This run uses the ASAP7 PDK with modified .lib files. The gates' delay, capacitance and power values were changed, so the results differ from those of the original ASAP7. The other PDK files (.lef, .gds, wire RC) are unchanged.

--- src/rtl/systolic_matmul_engine.sv ---
// systolic_matmul_engine
// Computes C = A*B on an output-stationary grid of A_ROWS x B_COLS MAC cells.
// A and B are loaded through a runtime write port. Each run is launched by a
// start/busy/done handshake and can optionally accumulate onto the previous C.
// C is read back through a registered read port.
//
// Ports:
//   clk, reset        single clock; synchronous active-high reset
//   wr_en/wr_sel      operand write strobe; 0 selects A, 1 selects B
//   wr_addr/wr_data   row-major element index and operand value
//   start/accumulate  launch request (IDLE only); keep-and-add mode bit
//   busy/done         run in progress; one-cycle completion pulse
//   rd_addr/rd_data   row-major C index; registered C element (1-cycle lag)
module systolic_matmul_engine #(
  parameter int unsigned DATA_WIDTH = 8,
  parameter int unsigned A_ROWS     = 2,
  parameter int unsigned A_COLS     = 2,
  parameter int unsigned B_COLS     = 2,
  parameter int unsigned SIGNED     = 0,
  parameter int unsigned ACC_WIDTH  = 2*DATA_WIDTH + $clog2(A_COLS),
  parameter int unsigned AW         = $clog2((A_ROWS*A_COLS > A_COLS*B_COLS)
                                      ? ((A_ROWS*A_COLS > 1) ? A_ROWS*A_COLS : 2)
                                      : ((A_COLS*B_COLS > 1) ? A_COLS*B_COLS : 2)),
  parameter int unsigned RW         = $clog2((A_ROWS*B_COLS > 1) ? A_ROWS*B_COLS : 2)
) (
  input  logic                  clk,
  input  logic                  reset,
  input  logic                  wr_en,
  input  logic                  wr_sel,
  input  logic [AW-1:0]         wr_addr,
  input  logic [DATA_WIDTH-1:0] wr_data,
  input  logic                  start,
  input  logic                  accumulate,
  output logic                  busy,
  output logic                  done,
  input  logic [RW-1:0]         rd_addr,
  output logic [ACC_WIDTH-1:0]  rd_data
);

  localparam int unsigned PW = 2*DATA_WIDTH;
  localparam int unsigned S  = A_ROWS + A_COLS + B_COLS - 2;
  localparam int unsigned KW = $clog2(S + 1);

  typedef enum logic [1:0] {IDLE, CLEAR, FEED, DRAIN} state_t;

  state_t                state_q, state_d;
  logic [KW-1:0]         step_q, step_d;
  logic                  busy_d, done_d;
  logic                  acc_mode_q;
  logic                  mac_en_c;

  logic [DATA_WIDTH-1:0] a_buf [A_ROWS][A_COLS];
  logic [DATA_WIDTH-1:0] b_buf [A_COLS][B_COLS];
  logic [DATA_WIDTH-1:0] a_feed_c [A_ROWS];
  logic [DATA_WIDTH-1:0] b_feed_c [B_COLS];
  logic [DATA_WIDTH-1:0] a_fwd [A_ROWS][B_COLS];
  logic [DATA_WIDTH-1:0] b_fwd [A_ROWS][B_COLS];
  logic [ACC_WIDTH-1:0]  acc_all [A_ROWS][B_COLS];
  logic [ACC_WIDTH-1:0]  rd_c;

  // Full-width product extended to the accumulator width.
  function automatic logic [ACC_WIDTH-1:0] mac_term(input logic [DATA_WIDTH-1:0] a,
                                                    input logic [DATA_WIDTH-1:0] b);
    logic [PW-1:0] p;
    if (SIGNED != 0) begin
      p = PW'($signed(a)) * PW'($signed(b));
      return ACC_WIDTH'($signed(p));
    end
    p = PW'(a) * PW'(b);
    return ACC_WIDTH'(p);
  endfunction

  // Control state register.
  always_ff @(posedge clk) begin
    if (reset) begin
      state_q    <= IDLE;
      step_q     <= '0;
      acc_mode_q <= 1'b0;
      busy       <= 1'b0;
      done       <= 1'b0;
    end else begin
      state_q <= state_d;
      step_q  <= step_d;
      busy    <= busy_d;
      done    <= done_d;
      if (state_q == IDLE && start) acc_mode_q <= accumulate;
    end
  end

  // Next state. done is registered on the DRAIN->IDLE transition, so the FSM
  // is already idle during the done cycle and can take the next start there.
  always_comb begin
    state_d = state_q;
    step_d  = step_q;
    busy_d  = 1'b0;
    done_d  = 1'b0;
    case (state_q)
      IDLE:  if (start) state_d = CLEAR;
      CLEAR: begin
        state_d = FEED;
        step_d  = '0;
      end
      FEED: begin
        if (step_q == KW'(S - 1)) begin
          state_d = DRAIN;
          step_d  = '0;
        end else begin
          step_d = step_q + KW'(1);
        end
      end
      DRAIN: begin
        if (step_q == KW'(1)) begin
          state_d = IDLE;
          step_d  = '0;
          done_d  = 1'b1;
        end else begin
          step_d = step_q + KW'(1);
        end
      end
      default: state_d = IDLE;
    endcase
    busy_d = (state_d != IDLE);
  end

  // Operand buffers; out-of-range addresses match no element and are dropped.
  always_ff @(posedge clk) begin
    if (reset) begin
      for (int i = 0; i < A_ROWS; i++)
        for (int m = 0; m < A_COLS; m++) a_buf[i][m] <= '0;
      for (int m = 0; m < A_COLS; m++)
        for (int j = 0; j < B_COLS; j++) b_buf[m][j] <= '0;
    end else if (wr_en && state_q == IDLE) begin
      for (int i = 0; i < A_ROWS; i++)
        for (int m = 0; m < A_COLS; m++)
          if (!wr_sel && wr_addr == AW'(i*A_COLS + m)) a_buf[i][m] <= wr_data;
      for (int m = 0; m < A_COLS; m++)
        for (int j = 0; j < B_COLS; j++)
          if (wr_sel && wr_addr == AW'(m*B_COLS + j)) b_buf[m][j] <= wr_data;
    end
  end

  // Skewed edge feeders: row i lags by i steps, column j by j steps.
  always_comb begin
    for (int i = 0; i < A_ROWS; i++) begin
      a_feed_c[i] = '0;
      for (int m = 0; m < A_COLS; m++)
        if (state_q == FEED && int'(step_q) == i + m) a_feed_c[i] = a_buf[i][m];
    end
    for (int j = 0; j < B_COLS; j++) begin
      b_feed_c[j] = '0;
      for (int m = 0; m < A_COLS; m++)
        if (state_q == FEED && int'(step_q) == j + m) b_feed_c[j] = b_buf[m][j];
    end
  end

  assign mac_en_c = (state_q == FEED) || (state_q == DRAIN);

  // MAC grid: a flows right, b flows down, acc stays in place.
  for (genvar gi = 0; gi < A_ROWS; gi++) begin : g_row
    for (genvar gj = 0; gj < B_COLS; gj++) begin : g_col
      logic [DATA_WIDTH-1:0] a_in, b_in, a_q, b_q;
      logic [ACC_WIDTH-1:0]  acc_q;

      if (gj == 0) begin : g_a_edge
        assign a_in = a_feed_c[gi];
      end else begin : g_a_link
        assign a_in = a_fwd[gi][gj-1];
      end

      if (gi == 0) begin : g_b_edge
        assign b_in = b_feed_c[gj];
      end else begin : g_b_link
        assign b_in = b_fwd[gi-1][gj];
      end

      always_ff @(posedge clk) begin
        if (reset) begin
          a_q   <= '0;
          b_q   <= '0;
          acc_q <= '0;
        end else if (state_q == CLEAR) begin
          a_q <= '0;
          b_q <= '0;
          if (!acc_mode_q) acc_q <= '0;
        end else if (mac_en_c) begin
          a_q   <= a_in;
          b_q   <= b_in;
          acc_q <= acc_q + mac_term(a_in, b_in);
        end
      end

      assign a_fwd[gi][gj]   = a_q;
      assign b_fwd[gi][gj]   = b_q;
      assign acc_all[gi][gj] = acc_q;
    end
  end

  // Result select; addresses past the last element read as zero.
  always_comb begin
    rd_c = '0;
    for (int i = 0; i < A_ROWS; i++)
      for (int j = 0; j < B_COLS; j++)
        if (rd_addr == RW'(i*B_COLS + j)) rd_c = acc_all[i][j];
  end

  always_ff @(posedge clk) begin
    if (reset) rd_data <= '0;
    else       rd_data <= rd_c;
  end

endmodule
--- config.mk ---
export PLATFORM = asap7
export DESIGN_NAME = systolic_matmul_engine
export DESIGN_NICKNAME = d
export VERILOG_FILES = /design/src/rtl/systolic_matmul_engine.sv
export SDC_FILE = /design/constraint.sdc
export NUM_CORES = 1
export LEC_CHECK = 0
export ABC_AREA = 1
export BUFFER_PORTS_ARGS = -buffer_cell BUFx2_ASAP7_75t_R
export CORE_MARGIN = 1
export CORE_UTILIZATION = 55
export CORNER = TC
export CTS_BUF_LIST = BUFx8_ASAP7_75t_R
export DETAILED_ROUTE_END_ITERATION = 12
export PLACE_DENSITY = 0.74
export SETUP_SLACK_MARGIN = 2.0
export SKIP_CTS_REPAIR_TIMING = 1
export SLEW_MARGIN = 20
export SYNTH_ARGS = -nofsm -noshare
export SYNTH_HDL_FRONTEND = slang
export SYNTH_SLANG_ARGS = --single-unit
export TC_NLDM_LIB_FILES = /design/modified/asap7sc7p5t_AO_RVT_TT_nldm_211120.lib /design/modified/asap7sc7p5t_INVBUF_RVT_TT_nldm_220122.lib /design/modified/asap7sc7p5t_OA_RVT_TT_nldm_211120.lib /design/modified/asap7sc7p5t_SIMPLE_RVT_TT_nldm_211120.lib /design/modified/asap7sc7p5t_SEQ_RVT_TT_nldm_220123.lib
--- constraint.sdc ---
# times in ps, capacitances in fF
create_clock -name clk -period 1030 [get_ports clk]
set_clock_uncertainty 10 [all_clocks]
set_input_delay 309 -clock clk [delete_from_list [all_inputs] [get_ports clk]]
set_output_delay 309 -clock clk [all_outputs]
set_load 1 [all_outputs]
--- asap7_excerpts/config.mk ---
# Some lines of asap7/config.mk
# A value set with ?= is a default, which the design's own settings replace.
export DONT_USE_CELLS          = *x1p*_ASAP7* *xp*_ASAP7*
export DONT_USE_CELLS          += SDF* ICG*
export MIN_ROUTING_LAYER       ?= M2
export MIN_CLK_ROUTING_LAYER   ?= M4
export MAX_ROUTING_LAYER       ?= M7
--- asap7_excerpts/tech.lef ---
# Some lines of asap7/lef/asap7_tech_1x_201209.lef
LAYER M2
  TYPE ROUTING ;
  DIRECTION HORIZONTAL ;
  WIDTH 0.018 ;
  PITCH 0.045 0.036 ;
END M2
LAYER M3
  TYPE ROUTING ;
  DIRECTION VERTICAL ;
  PITCH 0.036 ;
  WIDTH 0.018 ;
END M3
LAYER M4
  TYPE ROUTING ;
  DIRECTION HORIZONTAL ;
  PITCH 0.048 ;
  WIDTH 0.024 ;
END M4
LAYER M5
  TYPE ROUTING ;
  DIRECTION VERTICAL ;
  PITCH 0.048 ;
  WIDTH 0.024 ;
END M5
LAYER M6
  TYPE ROUTING ;
  DIRECTION HORIZONTAL ;
  PITCH 0.064 ;
  WIDTH 0.032 ;
END M6
LAYER M7
  TYPE ROUTING ;
  DIRECTION VERTICAL ;
  PITCH 0.064 ;
  WIDTH 0.032 ;
  TYPE ROUTING ;
  DIRECTION VERTICAL ;
END M7
# Some lines of asap7/lef/asap7sc7p5t_28_R_1x_220121a.lef
SITE asap7sc7p5t
  CLASS CORE ;
  SIZE 0.054 BY 0.270 ;
END asap7sc7p5t
--- asap7_excerpts/setRC.tcl ---
# Some lines of asap7/setRC.tcl
# kohm/um and fF/um, for estimates until the routed wires are extracted.
set_layer_rc -layer M2 -resistance 4.62311E-02 -capacitance 1.84542E-01
set_layer_rc -layer M3 -resistance 3.63251E-02 -capacitance 1.53955E-01
set_layer_rc -layer M4 -resistance 2.03083E-02 -capacitance 1.89434E-01
set_layer_rc -layer M5 -resistance 1.93005E-02 -capacitance 1.71593E-01
set_layer_rc -layer M6 -resistance 1.18619E-02 -capacitance 1.76146E-01
set_layer_rc -layer M7 -resistance 1.25311E-02 -capacitance 1.47030E-01
set_wire_rc -signal -resistance 3.23151E-02 -capacitance 1.73323E-01
set_wire_rc -clock -resistance 5.13971E-02 -capacitance 1.44549E-01
--- asap7_excerpts/modified/cells.lib ---
/* Modified .lib (not the original ASAP7 values) */
/* An excerpt, not the whole library; the values are the modified ones that the flow read. It holds,
   for a selection of cell families, the type with the most total area after synthesis (run 1). It
   also covers part of the worst setup path after layout (run 1). Some of that path's arcs have
   their delay table, with only the index points near the path's slews and loads. Further tables are
   examples, with their first few index points only. All files have the units and conditions of the
   first. Everything else is left out. */
/* /design/modified/asap7sc7p5t_AO_RVT_TT_nldm_211120.lib (modified) */
library (asap7sc7p5t_AO_RVT_TT_nldm_211120) {
  delay_model : table_lookup;
  capacitive_load_unit (1,ff);
  leakage_power_unit : "1pW";
  time_unit : "1ps";
  voltage_unit : "1V";
  nom_voltage : 0.7;
  lu_table_template (delay_template_7x7_x1) {
    variable_1 : input_net_transition;
    variable_2 : total_output_net_capacitance;
  }
  cell (AO21x1_ASAP7_75t_R) {
    area : 0.08748;
    leakage_power () {
      value : 72.7998;
    }
    pin (Y) {
      direction : output;
      function : "(A1 * A2) + (B)";
      max_capacitance : 46.08;
      timing () {
        related_pin : "A1";
        timing_sense : positive_unate;
        timing_type : combinational;
        cell_rise (delay_template_7x7_x1) {
          index_1 ("20, 40, 80");
          index_2 ("1.44, 2.88");
          values ( \
            "23.0725, 29.0211", \
            "26.3034, 32.3535", \
            "30.8209, 36.965" \
          );
        }
      }
    }
    pin (A1) {
      direction : input;
      capacitance : 0.606067;
    }
    pin (A2) {
      direction : input;
      capacitance : 0.621322;
    }
    pin (B) {
      direction : input;
      capacitance : 0.622103;
    }
  }
}
/* /design/modified/asap7sc7p5t_INVBUF_RVT_TT_nldm_220122.lib (modified) */
library (asap7sc7p5t_INVBUF_RVT_TT_nldm_211120) {
  lu_table_template (delay_template_7x7_x1) {
    variable_1 : input_net_transition;
    variable_2 : total_output_net_capacitance;
  }
  power_lut_template (power_template_7x7_x1) {
    variable_1 : input_transition_time;
    variable_2 : total_output_net_capacitance;
  }
  cell (BUFx2_ASAP7_75t_R) {
    area : 0.0729;
    leakage_power () {
      value : 55.9347;
    }
    pin (Y) {
      direction : output;
      function : "A";
      max_capacitance : 92.16;
      timing () {
        related_pin : "A";
        timing_sense : positive_unate;
        timing_type : combinational;
        cell_rise (delay_template_7x7_x1) {
          index_1 ("5, 10");
          index_2 ("1.44, 2.88");
          values ( \
            "17.1391, 20.4947", \
            "18.9382, 22.2233" \
          );
        }
      }
    }
    pin (A) {
      direction : input;
      capacitance : 0.454137;
    }
  }
  cell (INVx1_ASAP7_75t_R) {
    area : 0.04374;
    leakage_power () {
      value : 26.6026;
    }
    pin (Y) {
      direction : output;
      function : "!A";
      max_capacitance : 46.08;
      timing () {
        related_pin : "A";
        timing_sense : negative_unate;
        timing_type : combinational;
        cell_rise (delay_template_7x7_x1) {
          index_1 ("20, 40");
          index_2 ("0.72, 1.44, 2.88");
          values ( \
            "8.57897, 11.2988, 15.6618", \
            "11.6105, 15.317, 20.8947" \
          );
        }
      }
      internal_power () {
        related_pin : "A";
        rise_power (power_template_7x7_x1) {
          index_1 ("5, 10");
          index_2 ("0.72, 1.44");
          values ( \
            "0.155617, 0.159689", \
            "0.148783, 0.152625" \
          );
        }
      }
    }
    pin (A) {
      direction : input;
      capacitance : 0.477345;
    }
  }
}
/* /design/modified/asap7sc7p5t_OA_RVT_TT_nldm_211120.lib (modified) */
library (asap7sc7p5t_OA_RVT_TT_nldm_211120) {
  lu_table_template (delay_template_7x7_x1) {
    variable_1 : input_net_transition;
    variable_2 : total_output_net_capacitance;
  }
  cell (OA21x2_ASAP7_75t_R) {
    area : 0.10206;
    pin (Y) {
      direction : output;
      function : "(A1 * B) + (A2 * B)";
      max_capacitance : 92.16;
      timing () {
        related_pin : "A1";
        timing_sense : positive_unate;
        timing_type : combinational;
        cell_fall (delay_template_7x7_x1) {
          index_1 ("10, 20, 40");
          index_2 ("1.44, 2.88, 5.76");
          values ( \
            "18.3353, 20.8733, 25.0668", \
            "20.1775, 22.7126, 26.9086", \
            "23.5343, 26.087, 30.313" \
          );
        }
      }
    }
    pin (A1) {
      direction : input;
      capacitance : 0.499216;
    }
    pin (A2) {
      direction : input;
      capacitance : 0.526402;
    }
    pin (B) {
      direction : input;
      capacitance : 0.515389;
    }
  }
  cell (OAI21x1_ASAP7_75t_R) {
    area : 0.11664;
    leakage_power () {
      value : 63.0383;
    }
    pin (Y) {
      direction : output;
      function : "(!A1 * !A2) + (!B)";
      max_capacitance : 46.08;
    }
    pin (A1) {
      direction : input;
      capacitance : 1.00116;
    }
    pin (A2) {
      direction : input;
      capacitance : 0.857247;
    }
    pin (B) {
      direction : input;
      capacitance : 1.12562;
    }
  }
}
/* /design/modified/asap7sc7p5t_SIMPLE_RVT_TT_nldm_211120.lib (modified) */
library (asap7sc7p5t_SIMPLE_RVT_TT_nldm_211120) {
  lu_table_template (delay_template_7x7_x1) {
    variable_1 : input_net_transition;
    variable_2 : total_output_net_capacitance;
  }
  power_lut_template (power_template_7x7_x1) {
    variable_1 : input_transition_time;
    variable_2 : total_output_net_capacitance;
  }
  cell (AND2x2_ASAP7_75t_R) {
    area : 0.08748;
    leakage_power () {
      value : 73.3951;
    }
    pin (Y) {
      direction : output;
      function : "(A * B)";
      max_capacitance : 92.16;
      timing () {
        related_pin : "A";
        timing_sense : positive_unate;
        timing_type : combinational;
        cell_fall (delay_template_7x7_x1) {
          index_1 ("20, 40");
          index_2 ("1.44, 2.88, 5.76");
          values ( \
            "34.3165, 38.5175, 45.6415", \
            "43.2813, 47.6033, 54.7973" \
          );
        }
      }
    }
    pin (A) {
      direction : input;
      capacitance : 0.468826;
    }
    pin (B) {
      direction : input;
      capacitance : 0.510532;
    }
  }
  cell (FAx1_ASAP7_75t_R) {
    area : 0.20412;
    leakage_power () {
      value : 150.654;
    }
    pin (CON) {
      direction : output;
      function : "(!A * !B) + (!A * !CI) + (!B * !CI)";
      max_capacitance : 46.08;
      internal_power () {
        related_pin : "CI";
        when : "(!A * B)";
        rise_power (power_template_7x7_x1) {
          index_1 ("5, 10");
          index_2 ("0.72, 1.44, 2.88");
          values ( \
            "0.225405, 0.22628, 0.22711", \
            "0.223811, 0.224581, 0.225601" \
          );
        }
      }
    }
    pin (SN) {
      direction : output;
      function : "(A * B * !CI) + (A * !B * CI) + (!A * B * CI) + (!A * !B * !CI)";
      max_capacitance : 46.08;
      timing () {
        related_pin : "CI";
        timing_sense : non_unate;
        timing_type : combinational;
        cell_fall (delay_template_7x7_x1) {
          index_1 ("20, 40, 80");
          index_2 ("1.44, 2.88");
          values ( \
            "47.0402, 70.7342", \
            "52.4219, 76.0857", \
            "62.3775, 87.0423" \
          );
        }
      }
    }
    pin (A) {
      direction : input;
      capacitance : 1.51638;
    }
    pin (B) {
      direction : input;
      capacitance : 1.65727;
    }
    pin (CI) {
      direction : input;
      capacitance : 1.2404;
    }
  }
  cell (NAND2x1_ASAP7_75t_R) {
    area : 0.08748;
    leakage_power () {
      value : 37.4066;
    }
    pin (Y) {
      direction : output;
      function : "(!A) + (!B)";
      max_capacitance : 46.08;
    }
    pin (A) {
      direction : input;
      capacitance : 0.732735;
    }
    pin (B) {
      direction : input;
      capacitance : 0.732845;
    }
  }
  cell (NAND3x2_ASAP7_75t_R) {
    area : 0.2916;
    pin (Y) {
      direction : output;
      function : "(!A) + (!B) + (!C)";
      max_capacitance : 92.16;
      timing () {
        related_pin : "C";
        timing_sense : negative_unate;
        timing_type : combinational;
        cell_rise (delay_template_7x7_x1) {
          index_1 ("20, 40, 80");
          index_2 ("5.76, 11.52");
          values ( \
            "35.0467, 49.2453", \
            "44.1801, 58.4493", \
            "60.4107, 76.6489" \
          );
        }
      }
    }
    pin (A) {
      direction : input;
      capacitance : 1.95644;
    }
    pin (B) {
      direction : input;
      capacitance : 1.91243;
    }
    pin (C) {
      direction : input;
      capacitance : 1.76466;
    }
  }
  cell (NOR2x1_ASAP7_75t_R) {
    area : 0.08748;
    leakage_power () {
      value : 66.4709;
    }
    pin (Y) {
      direction : output;
      function : "(!A * !B)";
      max_capacitance : 46.08;
      timing () {
        related_pin : "B";
        timing_sense : negative_unate;
        timing_type : combinational;
        cell_fall (delay_template_7x7_x1) {
          index_1 ("5, 10, 20");
          index_2 ("0.72, 1.44, 2.88");
          values ( \
            "8.4787, 11.3246, 16.7647", \
            "10.3294, 13.1575, 18.7471", \
            "13.3176, 16.9109, 22.6484" \
          );
        }
      }
    }
    pin (A) {
      direction : input;
      capacitance : 0.75102;
    }
    pin (B) {
      direction : input;
      capacitance : 0.762885;
    }
  }
  cell (OR3x1_ASAP7_75t_R) {
    area : 0.08748;
    leakage_power () {
      value : 54.3326;
    }
    pin (Y) {
      direction : output;
      function : "(A) + (B) + (C)";
      max_capacitance : 46.08;
      timing () {
        related_pin : "A";
        timing_sense : positive_unate;
        timing_type : combinational;
        cell_rise (delay_template_7x7_x1) {
          index_1 ("40, 80, 160");
          index_2 ("11.52, 23.04, 46.08");
          values ( \
            "81.7707, 138.973, 253.244", \
            "88.2843, 145.468, 259.755", \
            "96.1958, 153.534, 268.191" \
          );
        }
      }
    }
    pin (A) {
      direction : input;
      capacitance : 0.419971;
    }
    pin (B) {
      direction : input;
      capacitance : 0.392674;
    }
    pin (C) {
      direction : input;
      capacitance : 0.392877;
    }
  }
  cell (XOR2x2_ASAP7_75t_R) {
    area : 0.16038;
    leakage_power () {
      value : 148.363;
    }
    pin (Y) {
      direction : output;
      function : "(A * !B) + (!A * B)";
      max_capacitance : 92.16;
      timing () {
        related_pin : "A";
        timing_sense : positive_unate;
        timing_type : combinational;
        when : "!B";
        cell_rise (delay_template_7x7_x1) {
          index_1 ("5, 10, 20");
          index_2 ("1.44, 2.88");
          values ( \
            "19.2618, 22.5285", \
            "20.2705, 23.5349", \
            "22.1408, 25.39" \
          );
        }
      }
    }
    pin (A) {
      direction : input;
      capacitance : 0.994504;
    }
    pin (B) {
      direction : input;
      capacitance : 1.04979;
    }
  }
}
/* /design/modified/asap7sc7p5t_SEQ_RVT_TT_nldm_220123.lib (modified) */
library (asap7sc7p5t_SEQ_RVT_TT_nldm_220123) {
  lu_table_template (delay_template_7x7) {
    variable_1 : input_net_transition;
    variable_2 : total_output_net_capacitance;
  }
  power_lut_template (passive_power_template_7x1) {
    variable_1 : input_transition_time;
  }
  cell (DFFHQNx1_ASAP7_75t_R) {
    area : 0.2916;
    leakage_power () {
      value : 160.816;
    }
    pin (QN) {
      direction : output;
      function : "IQN";
      max_capacitance : 46.08;
      timing () {
        related_pin : "CLK";
        timing_sense : non_unate;
        timing_type : rising_edge;
        cell_fall (delay_template_7x7) {
          index_1 ("10, 20, 40");
          index_2 ("5.76, 11.52");
          values ( \
            "70.9165, 90.9242", \
            "74.0926, 94.1073", \
            "79.5536, 99.5831" \
          );
        }
      }
    }
    pin (CLK) {
      direction : input;
      capacitance : 0.450999;
      internal_power () {
        when : "(!D * !QN)";
        fall_power (passive_power_template_7x1) {
          index_1 ("5, 10");
          values ( \
            "0.568099, 0.564701" \
          );
        }
      }
    }
    pin (D) {
      direction : input;
      capacitance : 0.530881;
    }
    ff (IQN,IQNN) {
      clocked_on : "CLK";
      next_state : "!D";
    }
  }
}
(results with the modified .lib)
# Cells and area after synthesis (run 1), for the excerpt's cell types
# synth_cells_by_type
cell_type	n	area_um2
DFFHQNx1	189	55.112
FAx1	183	37.354
INVx1	674	29.481
NAND2x1	307	26.856
NOR2x1	260	22.745
XOR2x2	121	19.406
OAI21x1	99	11.547
AO21x1	122	10.673
AND2x2	76	6.648
BUFx2	71	5.176
OA21x2	22	2.245
OR3x1	23	2.012
NAND3x2	2	0.583
other types (28)	328	42.544
all cells	2477	272.384

# Cell delays on the worst setup path of the routed design (run 1)
# Loads are pin plus wire capacitance. Wire resistance can move a delay away from a plain table lookup.
# layout_path_start
path_type	reg2reg
launch_clk_at_ps	68.7
# layout_path_arcs
cell_type	arc	edge_in_out	input_wire_delay_ps	input_slew_ps	fanout	load_cap_fF	arc_delay_ps	t_out_ps
DFFHQNx1	CLK to QN	rise to fall	0.0	21.0	8	7.28	79.3	148.0
NAND3x2	C to Y	fall to rise	0.8	63.4	7	7.40	57.8	206.6
OR3x1	A to Y	rise to rise	0.4	66.1	16	17.76	114.2	321.3
OAI22x1	A1 to Y	rise to fall	5.2	212.2	11	9.25	60.7	387.2
NAND2x1	B to Y	fall to rise	2.7	81.7	2	1.98	42.0	431.9
FAx1	CI to SN	rise to fall	0.1	46.9	1	1.84	60.2	492.2
FAx1	A to CON	fall to rise	0.3	51.1	1	0.68	26.5	519.0
FAx1	CON to SN	rise to fall	0.0	33.7	1	0.56	13.7	532.7
INVx1	A to Y	fall to rise	0.0	25.2	1	1.76	13.3	546.0
FAx1	A to SN	rise to fall	0.2	16.2	1	0.72	35.3	581.5
INVx1	A to Y	fall to rise	0.1	23.0	1	1.62	12.4	594.0
FAx1	A to SN	rise to fall	0.1	14.9	2	1.68	50.4	644.6
NAND2x1	B to Y	fall to rise	0.2	46.4	5	3.67	42.3	687.0
AND2x2	A to Y	rise to rise	0.2	52.4	2	1.68	39.5	726.8
AO221x1	B2 to Y	rise to rise	0.2	18.5	2	1.72	30.6	757.5
AO21x1	A1 to Y	rise to rise	0.1	22.0	2	1.80	24.8	782.4
AO21x1	A1 to Y	rise to rise	0.2	20.4	2	1.64	23.9	806.5
AND3x1	A to Y	rise to rise	0.1	18.8	2	1.26	38.4	845.1
OA21x2	A1 to Y	rise to rise	0.1	23.5	2	1.72	20.1	865.3
NOR2x1	B to Y	rise to fall	0.0	9.9	1	0.52	9.5	874.8
AND2x2	A to Y	fall to fall	0.0	34.2	1	0.54	38.0	912.9
OA21x2	A1 to Y	fall to fall	0.0	10.4	1	0.65	17.0	929.9
# layout_capture
arrival_time_ps	929.9
t_required_ps	1084.2
path_slack_ps	154.3

(results with the modified .lib)
==> results of run 1 <==
==> power breakdown <==
group          switching, mW  total (mW)  internal, mW
logic                 0.0259      0.0345       0.00839
clock network         0.0866       0.149        0.0627
registers            0.00245       0.221         0.218
total                  0.115       0.405         0.290
==> placed cells by master (no fill, tap or decap), types with 35 or more instances in the layout <==
cell,instances
AO22x1,68
NOR2x1,260
AND2x2,76
OAI21x1,99
BUFx2,36
INVx1,674
XOR2x2,121
AO32x1,35
FAx1,183
AO21x1,122
DFFHQNx1,189
NAND2x1,307
==> area by class of cell <==
type | instances | area (um^2)
flip-flops and latches | 189 | 55.11
clock buffers | 17 | 2.974
multi-input cells | 1508 | 179.1
inverters | 691 | 30.57
well taps | 164 | 4.782
clock inverters | 15 | 3.120
fillers | 2663 | 212.2
repair buffers | 43 | 3.528
==> critical path, stage by stage, from the launching register on <==
cell,delay [ps]
DFFHQNx1,79
NAND3x2,58
OR3x1,114
OAI22x1,61
NAND2x1,42
FAx1,60
FAx1,40
INVx1,13
FAx1,35
INVx1,12
FAx1,50
NAND2x1,42
AND2x2,40
AO221x1,31
AO21x1,25
AO21x1,24
AND3x1,38
OA21x2,20
NOR2x1,9
AND2x2,38
OA21x2,17
==> routing by layer <==
layer | track usage | share of wire | wire length, um
M2 | 0.2718 | 0.36 | 1958
M3 | 0.2447 | 0.52 | 2815
M4 | 0.02786 | 0.11 | 586
M5 | 0.01613 | 0.012 | 63
M6 | 0 | 0 | 0
M7 | 0 | 0 | 0
==> sequential cells by signal (all words and copies together), names as in the netlist <==
register and flops:
g_row.g_col.acc_q 68, step_q 3, g_row.g_col.b_q 16, g_row.g_col.a_q 16, rd_data 17, a_buf 32
state_q 2, acc_mode_q 1, busy 1, done 1, b_buf 32
==> how the worst min path moves through the flow <==
stage | start | endpoint
CTS | a_buf[1][5] | a_buf[1][5]
global route | a_buf[1][5] | a_buf[1][5]
detailed placement | b_buf[1][5] | b_buf[1][5]
floorplan | a_buf[1][4] | a_buf[1][4]
finish | a_buf[1][5] | a_buf[1][5]
global placement | a_buf[1][4] | a_buf[1][4]
==> metrics by stage <==
step           hold WS [ps]  instance area (um^2)    util  setup slack [ps]  cells
2_1_floorplan         46.30                 272.4       -             289.0   2477
3_3_place_gp          47.47                 272.6  0.5548             182.6   2593
3_5_place_dp          47.73                 272.6  0.5548             167.3   2593
4_1_cts               47.72                 278.7  0.5672             160.0   2625
5_1_grt               48.82                 279.2  0.5681             120.4   2627
6_report              47.74                 279.2  0.5681             154.3   2627
==> logic make-up (layout without fill, tap and decap cells) <==
kind of cell,Yosys count,in the layout
xor gates and xnor gates,152,152
AOI/OAI and AO/OA,421,421
adders and majority gates,189,189
DFF,189,189
buffers and inverters,780,766
and+or+nand+nor,746,746
==> run_results.csv, run 1 <==
group,metric,value,unit
yosys,syn_area,272.4,um^2
place,dp_hpwl,4.322,mm
yosys,synth_cell_types,41,
timing,worst_pin_slew,219.3,ps
cts,cts_tree,"built",
layout,areaGrowthSynthToFinish,2.489,%
cts,clockBufferDepth,2,
worst_hold_path,worst_hold_path_type,"reg2reg",
timing,fin_crit_sh,0.8502,
place,gp_congestion,0.6079,
yosys,syn_area_per_cell,0.1100,um^2
yosys,synthCells,2477,
die,io_pins,37,
drt,wirelength,5.423,mm
timing,finalSetupTns,0,ps
die,die-area,588.3,um^2
power_and_ir_drop,power.total,0.4048,mW
layout,nets,2651,
timing,setup_viol,0,
yosys,synth_area_leader_cell,"DFFHQNx1",
worst_setup_path,r2r-start,"state_q[0]",
yosys,yosys.area_share.simple,0.2516,
place,io_buffer_count,36,
die,die_x,24.25,um
global_route,grt_overflow,0,
drt,ant_nets,0,
power_and_ir_drop,powerDensity,1450,mW/mm^2
timing,rsz0062_at_grt,"no",
yosys,seq_area_frac_synth,0.2023,
yosys,synth_area_leaders,"DFFHQNx1, FAx1, INVx1",
cts,cts.htree.levels,4,
cts,clk_pin_slew_worst_paths,21,ps
worst_setup_path,r2r_slack,154,ps
yosys,synth_seq_cells,189,
worst_setup_path,crit_start,"state_q[0]",
worst_setup_path,reg2reg_to,"g_row[0].g_col[0].acc_q[14]",
drt,firstDrtPassIters,4,
worst_setup_path,crit_end,"g_row[0].g_col[0].acc_q[14]",
worst_setup_path,worstPathMaxFanout,16,
yosys,synth_comb_area_leader,"simple AND/OR/NAND/NOR gates",
timing,slew_viol_final,0,
yosys,synth_top_area_frac,0.2023,
run,drv_cap,0,
worst_setup_path,worstSetupPathType,"reg2reg",
global_route,grt_pass1_vias,17334,
yosys,synth_warnings,1,
worst_hold_path,whs_path_depth,2,
layout,num_antenna_cells,0,
yosys,yosys.area_share.adder,0.1400,
cts,cts.sinks,189,
timing,fmax,1142,MHz
layout,drive_above_1_share,0.1571,
timing,relSlewSlack,0.3148,
worst_setup_path,r2r_cells,20,
yosys,synthXorXnorAreaFrac,0.08977,
worst_setup_path,startpoint_type,"register",
worst_setup_path,crit_path_end_kind,"register",
yosys,yosysMostFrequentCell,"INVx1",
drt,drc_errors,0,
drt,routed-via-count,18318,
worst_setup_path,cp.arrival,930,ps
yosys,ys_async_sr_fraction,0,
yosys,synth_nets,2678,
drt,drtIter0Drc,401,
die,die_height,24.25,um
yosys,synth_ff_type,"DFFHQNx1",
die,core,491.4,um^2
cts,clock_latency,69,ps
yosys,synth_compound_area_frac,0.1760,
global_route,grt_first_pass_wirelength,8.702,mm
cts,numCtsBuffers,17,
drt,viasPerCell,6.973,
die,start_util,0.5543,
global_route,grt_usage,0.1157,
timing,finalHoldViolations,0,
timing,post-route-min-period,875.7,ps
outcome,status,"finished, final reports clean",
power_and_ir_drop,ir_drop,0.7155,mV
global_route,grt_max_degree,63,
drt,post_drt_wl_per_cell,2.064,um
worst_setup_path,worstPathRequired,1084,ps
die,rows,82,
cts,root_buffer,"BUFx8",
yosys,synthTopCellsByCount,"INVx1, NAND2x1, NOR2x1",
power_and_ir_drop,power.leakage,158.5,nW
No activity file was read; power rests on OpenSTA's default activity.
==> inputs of run 2 (changes only) <==
--- a/config.mk
+++ b/config.mk
@@ -7,12 +7,14 @@
 export LEC_CHECK = 0
 export ABC_AREA = 1
 export BUFFER_PORTS_ARGS = -buffer_cell BUFx2_ASAP7_75t_R
+export CELL_PAD_IN_SITES_DETAIL_PLACEMENT = 0
+export CELL_PAD_IN_SITES_GLOBAL_PLACEMENT = 1
 export CORE_MARGIN = 1
-export CORE_UTILIZATION = 55
+export CORE_UTILIZATION = 51
 export CORNER = TC
 export CTS_BUF_LIST = BUFx8_ASAP7_75t_R
 export DETAILED_ROUTE_END_ITERATION = 12
-export PLACE_DENSITY = 0.74
+export PLACE_DENSITY_LB_ADDON = 0.1
 export SETUP_SLACK_MARGIN = 2.0
 export SKIP_CTS_REPAIR_TIMING = 1
 export SLEW_MARGIN = 20
(results with the modified .lib)
==> run_results.csv, run 2 (same netlist as run 1, synthesis figures left out) <==
group,metric,value,unit
outcome,status,"finished, final reports clean",
power_and_ir_drop,clockPowerShare,0.415,
timing,post-route-min-period,870.1,ps
power_and_ir_drop,switching_power,0.1341,mW
place,dp_hpwl,4.548,mm
worst_setup_path,crit_path_max_incr_delay,112,ps
place,io_buffer_count,36,
layout,largest_register_ffs,68,
timing,rsz0062_at_grt,"no",
die,die-area,630.5,um^2
drt,drc_errors,0,
global_route,grt_first_pass_wirelength,8.921,mm
cts,clk_pin_slew_worst_paths,25,ps
power_and_ir_drop,pwr-share-seq,0.507,
layout,areaGrowthSynthToFinish,3.104,%
die,die_height,25.11,um
timing,relSlewSlack,0.3420,
worst_setup_path,worstPathMaxFanout,22,
cts,numCtsBuffers,17,
timing,setup_viol,0,
global_route,grt_pass1_vias,16694,
worst_setup_path,worstPathRequired,1084,ps
layout,instances_no_fill,2634,
timing,fmax,1149,MHz
die,rows,85,
die,start_util,0.5147,
power_and_ir_drop,swShare,0.3080,
drt,viasPerCell,6.850,
timing,finalSetupTns,0,ps
power_and_ir_drop,powerDensity,1550,mW/mm^2
drt,firstDrtPassIters,4,
layout,final_common_cell,"INVx1",
timing,finalHoldViolations,0,
layout,layout_common_cells,"INVx1, NAND2x1, NOR2x1",
cts,root_buffer,"BUFx8",
place,dpl.cell_count,2600,
die,core,529.2,um^2
power_and_ir_drop,internal-power,0.3010,mW
die,die_x,25.11,um
layout,top_regs,"g_row.g_col.acc_q: 68 flops, a_buf: 32 flops, b_buf: 32 flops",
cts,cts_tree,"built",
die,io_pins,37,
run,drv_cap,0,
drt,drtIter0Drc,324,
power_and_ir_drop,ir_drop,0.8675,mV
power_and_ir_drop,p_comb_frac,0.078,
drt,routed-via-count,18044,
worst_setup_path,crit_path_end_kind,"register",
timing,slew_viol_final,0,
cts,clock_latency,72,ps
cts,cts.htree.levels,4,
layout,nets,2652,
drt,post_drt_wl_per_cell,2.150,um
global_route,grt_usage,0.1114,
worst_setup_path,crit_top_cell,"FAx1",
timing,fin_crit_sh,0.8448,
worst_hold_path,worst_hold_path_type,"reg2reg",
worst_setup_path,startpoint_type,"register",
timing,worst_pin_slew,210.5,ps
layout,num_antenna_cells,0,
layout,final_util,0.5307,
layout,drive_above_1_share,0.1575,
cts,cts.sinks,189,
drt,ant_nets,0,
worst_setup_path,slowest_stage,"OR3x1",
place,gp_congestion,0.5860,
worst_setup_path,worstSetupPathType,"reg2reg",
drt,wirelength,5.664,mm
global_route,grt_max_degree,68,
worst_setup_path,cp.arrival,924,ps
global_route,grt_overflow,0,
worst_setup_path,path_cells,"INVx2, NAND3x2, OR3x1, OAI22x1, NAND2x1, FAx1, FAx1, XNOR2x2, OR3x1, FAx1, FAx1, INVx1, NAND2x1, INVx1, AO221x1, AO21x1, AO21x1, AND3x1, OA21x2, NOR2x1, AND2x2, OA21x2",
power_and_ir_drop,power.leakage,159.7,nW
cts,clockBufferDepth,2,
layout,top_register,"g_row.g_col.acc_q",
run 2: cell count changes in the layout (fill, tap and decap cells not counted), moves of 2 or more:
cell	delta
CKINVDCx5p33	-3
INVx5	-3
INVx8	+3
CKINVDCx8	-2
CKINVDCx14	+3
INVx2	-2
CKINVDCx16	+3
run 2: power by group through the flow:
stage,clock [mW],sequential [mW],combinational [mW]
global placement,0,0.230,0.0333
floorplan,0,0.229,0.0280
detailed placement,0,0.230,0.0334
finish,0.181,0.221,0.0338
global route,0.190,0.221,0.0360
CTS,0.184,0.221,0.0334
run 2: per-layer routing:
layer  up-vias  track usage  routed length, um
M6           0            0                  0
M3         723       0.2318               2901
M4          51      0.01740                329
M1        6964            -                  -
M5           0      0.01820                 66
M2       10306       0.2712               2368
M7           -            0                  0
run 2: layout make-up:
cell class                      instances  area [um^2]
Fill cell                            3000        248.3
Multi-Input combinational cell       1508        179.1
Sequential cell                       189        55.11
Inverter                              691        30.57
Tap cell                              170        4.957
Clock inverter                         15        4.418
Timing Repair Buffer                   44        3.732
Clock buffer                           17        2.974
run 2: worst max-delay path, delay by kind of cell, from the launching register on:
family | cells | cell delay [ps]
adder cells (fa/ha/maj) | 4 | 173
XOR/XNOR | 1 | 39
AO/OA/AOI/OAI | 6 | 172
AND/OR/NAND/NOR | 8 | 347
flip-flops | 1 | 56
buffers and inverters | 3 | 54
run 2: worst paths after layout:
kind                                  start                     endpoint  slack (ps)  depth (start not counted)
worst max-delay path             state_q[1]  g_row[0].g_col[0].acc_q[14]         160                         22
worst min-delay path            b_buf[1][2]                  b_buf[1][2]          48                          2
worst max register to register   state_q[1]  g_row[0].g_col[0].acc_q[14]         160                         22
worst min register to register  b_buf[1][2]                  b_buf[1][2]          48                          2
run 2: stage by stage:
step / total power [mW] / setup WS (ps) / instance area, um^2 / hold WS [ps]
4_1_cts: 0.4376 / 155.2 / 280.3 / 47.86
6_report: 0.4352 / 159.9 / 280.8 / 47.73
3_5_place_dp: 0.2632 / 161.9 / 272.9 / 47.82
2_1_floorplan: 0.2566 / 289.0 / 272.4 / 46.30
3_3_place_gp: 0.2632 / 172.2 / 272.9 / 47.64
5_1_grt: 0.4469 / 116.6 / 280.8 / 49.68
==> inputs of run 3 (changes only) <==
--- a/config.mk
+++ b/config.mk
@@ -5,12 +5,12 @@
 export SDC_FILE = /design/constraint.sdc
 export NUM_CORES = 1
 export LEC_CHECK = 0
-export ABC_AREA = 1
+export ABC_AREA = 0
 export BUFFER_PORTS_ARGS = -buffer_cell BUFx2_ASAP7_75t_R
 export CELL_PAD_IN_SITES_DETAIL_PLACEMENT = 0
 export CELL_PAD_IN_SITES_GLOBAL_PLACEMENT = 1
 export CORE_MARGIN = 1
-export CORE_UTILIZATION = 51
+export CORE_UTILIZATION = 52
 export CORNER = TC
 export CTS_BUF_LIST = BUFx8_ASAP7_75t_R
 export DETAILED_ROUTE_END_ITERATION = 12
==> constraint.sdc (replaced) <==
# times in ps, capacitances in fF
create_clock -name clk -period 836 [get_ports clk]
set_clock_uncertainty 10 [all_clocks]
set_input_delay 250.8 -clock clk [delete_from_list [all_inputs] [get_ports clk]]
set_output_delay 250.8 -clock clk [all_outputs]
set_load 1 [all_outputs]
(results with the modified .lib)
==> run_results.csv, run 3 <==
group,metric,value,unit
yosys,synth_cell_types,41,
yosys,synthCells,2283,
worst_setup_path,reg2reg_to,"g_row[0].g_col[1].acc_q[16]",
timing,finalHoldViolations,0,
timing,slew_viol_final,0,
layout,layout_common_cells,"INVx1, NOR2x1, DFFHQNx1",
drt,post_drt_wl_per_cell,2.488,um
die,start_util,0.5281,
layout,nets,2333,
cts,clockBufferDepth,2,
layout,areaGrowthSynthToFinish,-0.9463,%
die,die_height,24.96,um
global_route,grt_first_pass_wirelength,8.895,mm
timing,relSlewSlack,0.3751,
layout,final_util,0.5231,
worst_setup_path,worstPathRequired,888,ps
worst_setup_path,r2r-start,"step_q[1]",
yosys,synthTopCellsByCount,"INVx1, NOR2x1, BUFx2",
place,gp_congestion,0.5886,
worst_setup_path,worstPathMaxFanout,14,
worst_hold_path,hp-start,"g_row[1].g_col[1].acc_q[16]",
die,rows,84,
worst_setup_path,r2r_slack,28,ps
global_route,grt_pass1_vias,16133,
run,drv_cap,0,
power_and_ir_drop,ir_drop,1.055,mV
layout,top_regs,"g_row.g_col.acc_q: 68 flops, a_buf: 32 flops, b_buf: 32 flops",
yosys,synth_nets,2484,
cts,root_buffer,"BUFx8",
cts,cts_tree,"built",
place,place_area,266.3,um^2
drt,drt-m2-wl,2.411,mm
die,die-area,623.2,um^2
global_route,grt_usage,0.1148,
drt,m4_length,422,um
die,die_x,24.96,um
place,dp_hpwl,4.500,mm
yosys,synth_warnings,1,
worst_setup_path,r2r_cells,22,
worst_setup_path,crit_path_end_kind,"register",
yosys,syn_area_per_cell,0.1201,um^2
yosys,synth_area_leaders,"DFFHQNx1, FAx1, XNOR2x2",
power_and_ir_drop,power.total,0.5298,mW
timing,fin_crit_sh,0.9662,
place,io_buffer_count,36,
outcome,status,"finished, final reports clean",
timing,rsz0062_at_grt,"no",
timing,worst_pin_slew,200.0,ps
global_route,grt_overflow,0,
drt,routed-via-count,17806,
power_and_ir_drop,powerDensity,1950,mW/mm^2
drt,wl_m3,2.869,mm
layout,top_register,"g_row.g_col.acc_q",
drt,wirelength,5.755,mm
drt,firstDrtPassIters,4,
timing,setup_viol,0,
yosys,seq_area_frac_synth,0.2010,
worst_hold_path,whs_path_depth,1,
yosys,synth_area_leader_cell,"DFFHQNx1",
die,core,519.3,um^2
cts,cts.sinks,189,
yosys,synth_seq_cells,189,
cts,clock_latency,70,ps
yosys,yosysMostFrequentCell,"INVx1",
worst_hold_path,worst_hold_path_type,"reg2reg",
drt,viasPerCell,7.698,
layout,num_antenna_cells,0,
place,dpl.cell_count,2276,
layout,drive_above_1_share,0.3706,
layout,design_area,271.6,um^2
worst_hold_path,worstHoldEndpoint,"g_row[1].g_col[1].acc_q[16]",
cts,cts.htree.levels,4,
cts,clk_pin_slew_worst_paths,19,ps
yosys,synth_ff_type,"DFFHQNx1",
timing,fmax,1238,MHz
die,io_pins,37,
layout,final_common_cell,"INVx1",
yosys,ys_async_sr_fraction,0,
cts,numCtsBuffers,17,
power_and_ir_drop,power.leakage,165.7,nW
worst_setup_path,cp.arrival,860,ps
drt,drtIter0Drc,351,
drt,ant_nets,0,
worst_setup_path,startpoint_type,"register",
worst_setup_path,worstSetupPathType,"reg2reg",
layout,largest_register_ffs,68,
layout,instances_no_fill,2313,
yosys,syn_area,274.2,um^2
drt,drc_errors,0,
global_route,grt_max_degree,67,
yosys,synth_top_area_frac,0.2010,
timing,post-route-min-period,807.8,ps
## run 3: critical path, stage by stage, from the launching register on
cell      delay, ps
DFFHQNx1         51
BUFx3            29
OR5x1            66
BUFx3            33
OA22x2           32
OR2x2            38
FAx1             40
INVx1            13
FAx1             54
XOR2x2           40
XNOR2x2          32
FAx1             33
FAx1             30
MAJx2            33
MAJx2            26
AO221x1          36
AO22x1           29
AND4x1           22
OR3x1            53
AOI211x1         28
NOR3x1           22
AO21x1           24
AO21x1           21
## run 3: area by class of cell
class | count | area (um^2)
Sequential cell | 189 | 55.13
Clock buffer | 17 | 2.974
Timing Repair Buffer | 69 | 5.570
Multi-Input combinational cell | 1533 | 187.0
Tap cell | 168 | 4.899
Inverter | 322 | 14.16
Clock inverter | 15 | 1.954
Fill cell | 2764 | 247.6
## run 3: cells by family after synthesis
group | after synthesis | share of synthesized area
compound gates | 393 | 0.1718
xor+xnor | 207 | 0.1211
fa+ha+maj | 243 | 0.1649
buf+inv | 561 | 0.1176
flops | 189 | 0.2010
simple gates | 690 | 0.2237
## run 3: metal layers
| layer | vias up | GRT usage | part of all wire |
|---|---|---|---|
| M4 | 41 | 0.01790 | 0.073 |
| M1 | 6506 | - | - |
| M7 | - | 0 | 0 |
| M3 | 854 | 0.2328 | 0.50 |
| M6 | 0 | 0 | 0 |
| M2 | 10405 | 0.2884 | 0.42 |
| M5 | 0 | 0.01749 | 0.0090 |
## run 3: worst max-delay path by stage
| stage | startpoint | to | depth (start not counted) |
|---|---|---|---|
| final | step_q[1] | g_row[0].g_col[1].acc_q[16] | 22 |
| after global routing | step_q[1] | g_row[0].g_col[1].acc_q[16] | 22 |
| after CTS | step_q[1] | g_row[0].g_col[1].acc_q[16] | 20 |
| after detailed placement | state_q[0] | g_row[0].g_col[1].acc_q[16] | 20 |
| after global placement | step_q[1] | g_row[0].g_col[1].acc_q[16] | 21 |
| after floorplan | state_q[1] | g_row[1].g_col[0].acc_q[8] | 27 |
## run 3: where the power goes
group / switching, mW / internal, mW / total, mW / leakage [nW]
Sequential: 0.0126 / 0.276 / 0.288 / 29.2
Combinational: 0.0443 / 0.0236 / 0.0681 / 134
Clock: 0.102 / 0.0717 / 0.173 / 2.51
## run 3: metrics by stage
stage | TNS (ps) | hold WS [ps] | setup slack [ps]
after CTS | 0 | 41.10 | 21.00
after global placement | 0 | 39.54 | 37.02
final | 0 | 41.73 | 28.25
after detailed placement | 0 | 41.09 | 24.39
after floorplan | -27.67 | 38.21 | -12.69
after global routing | 0 | 43.54 | 1.550
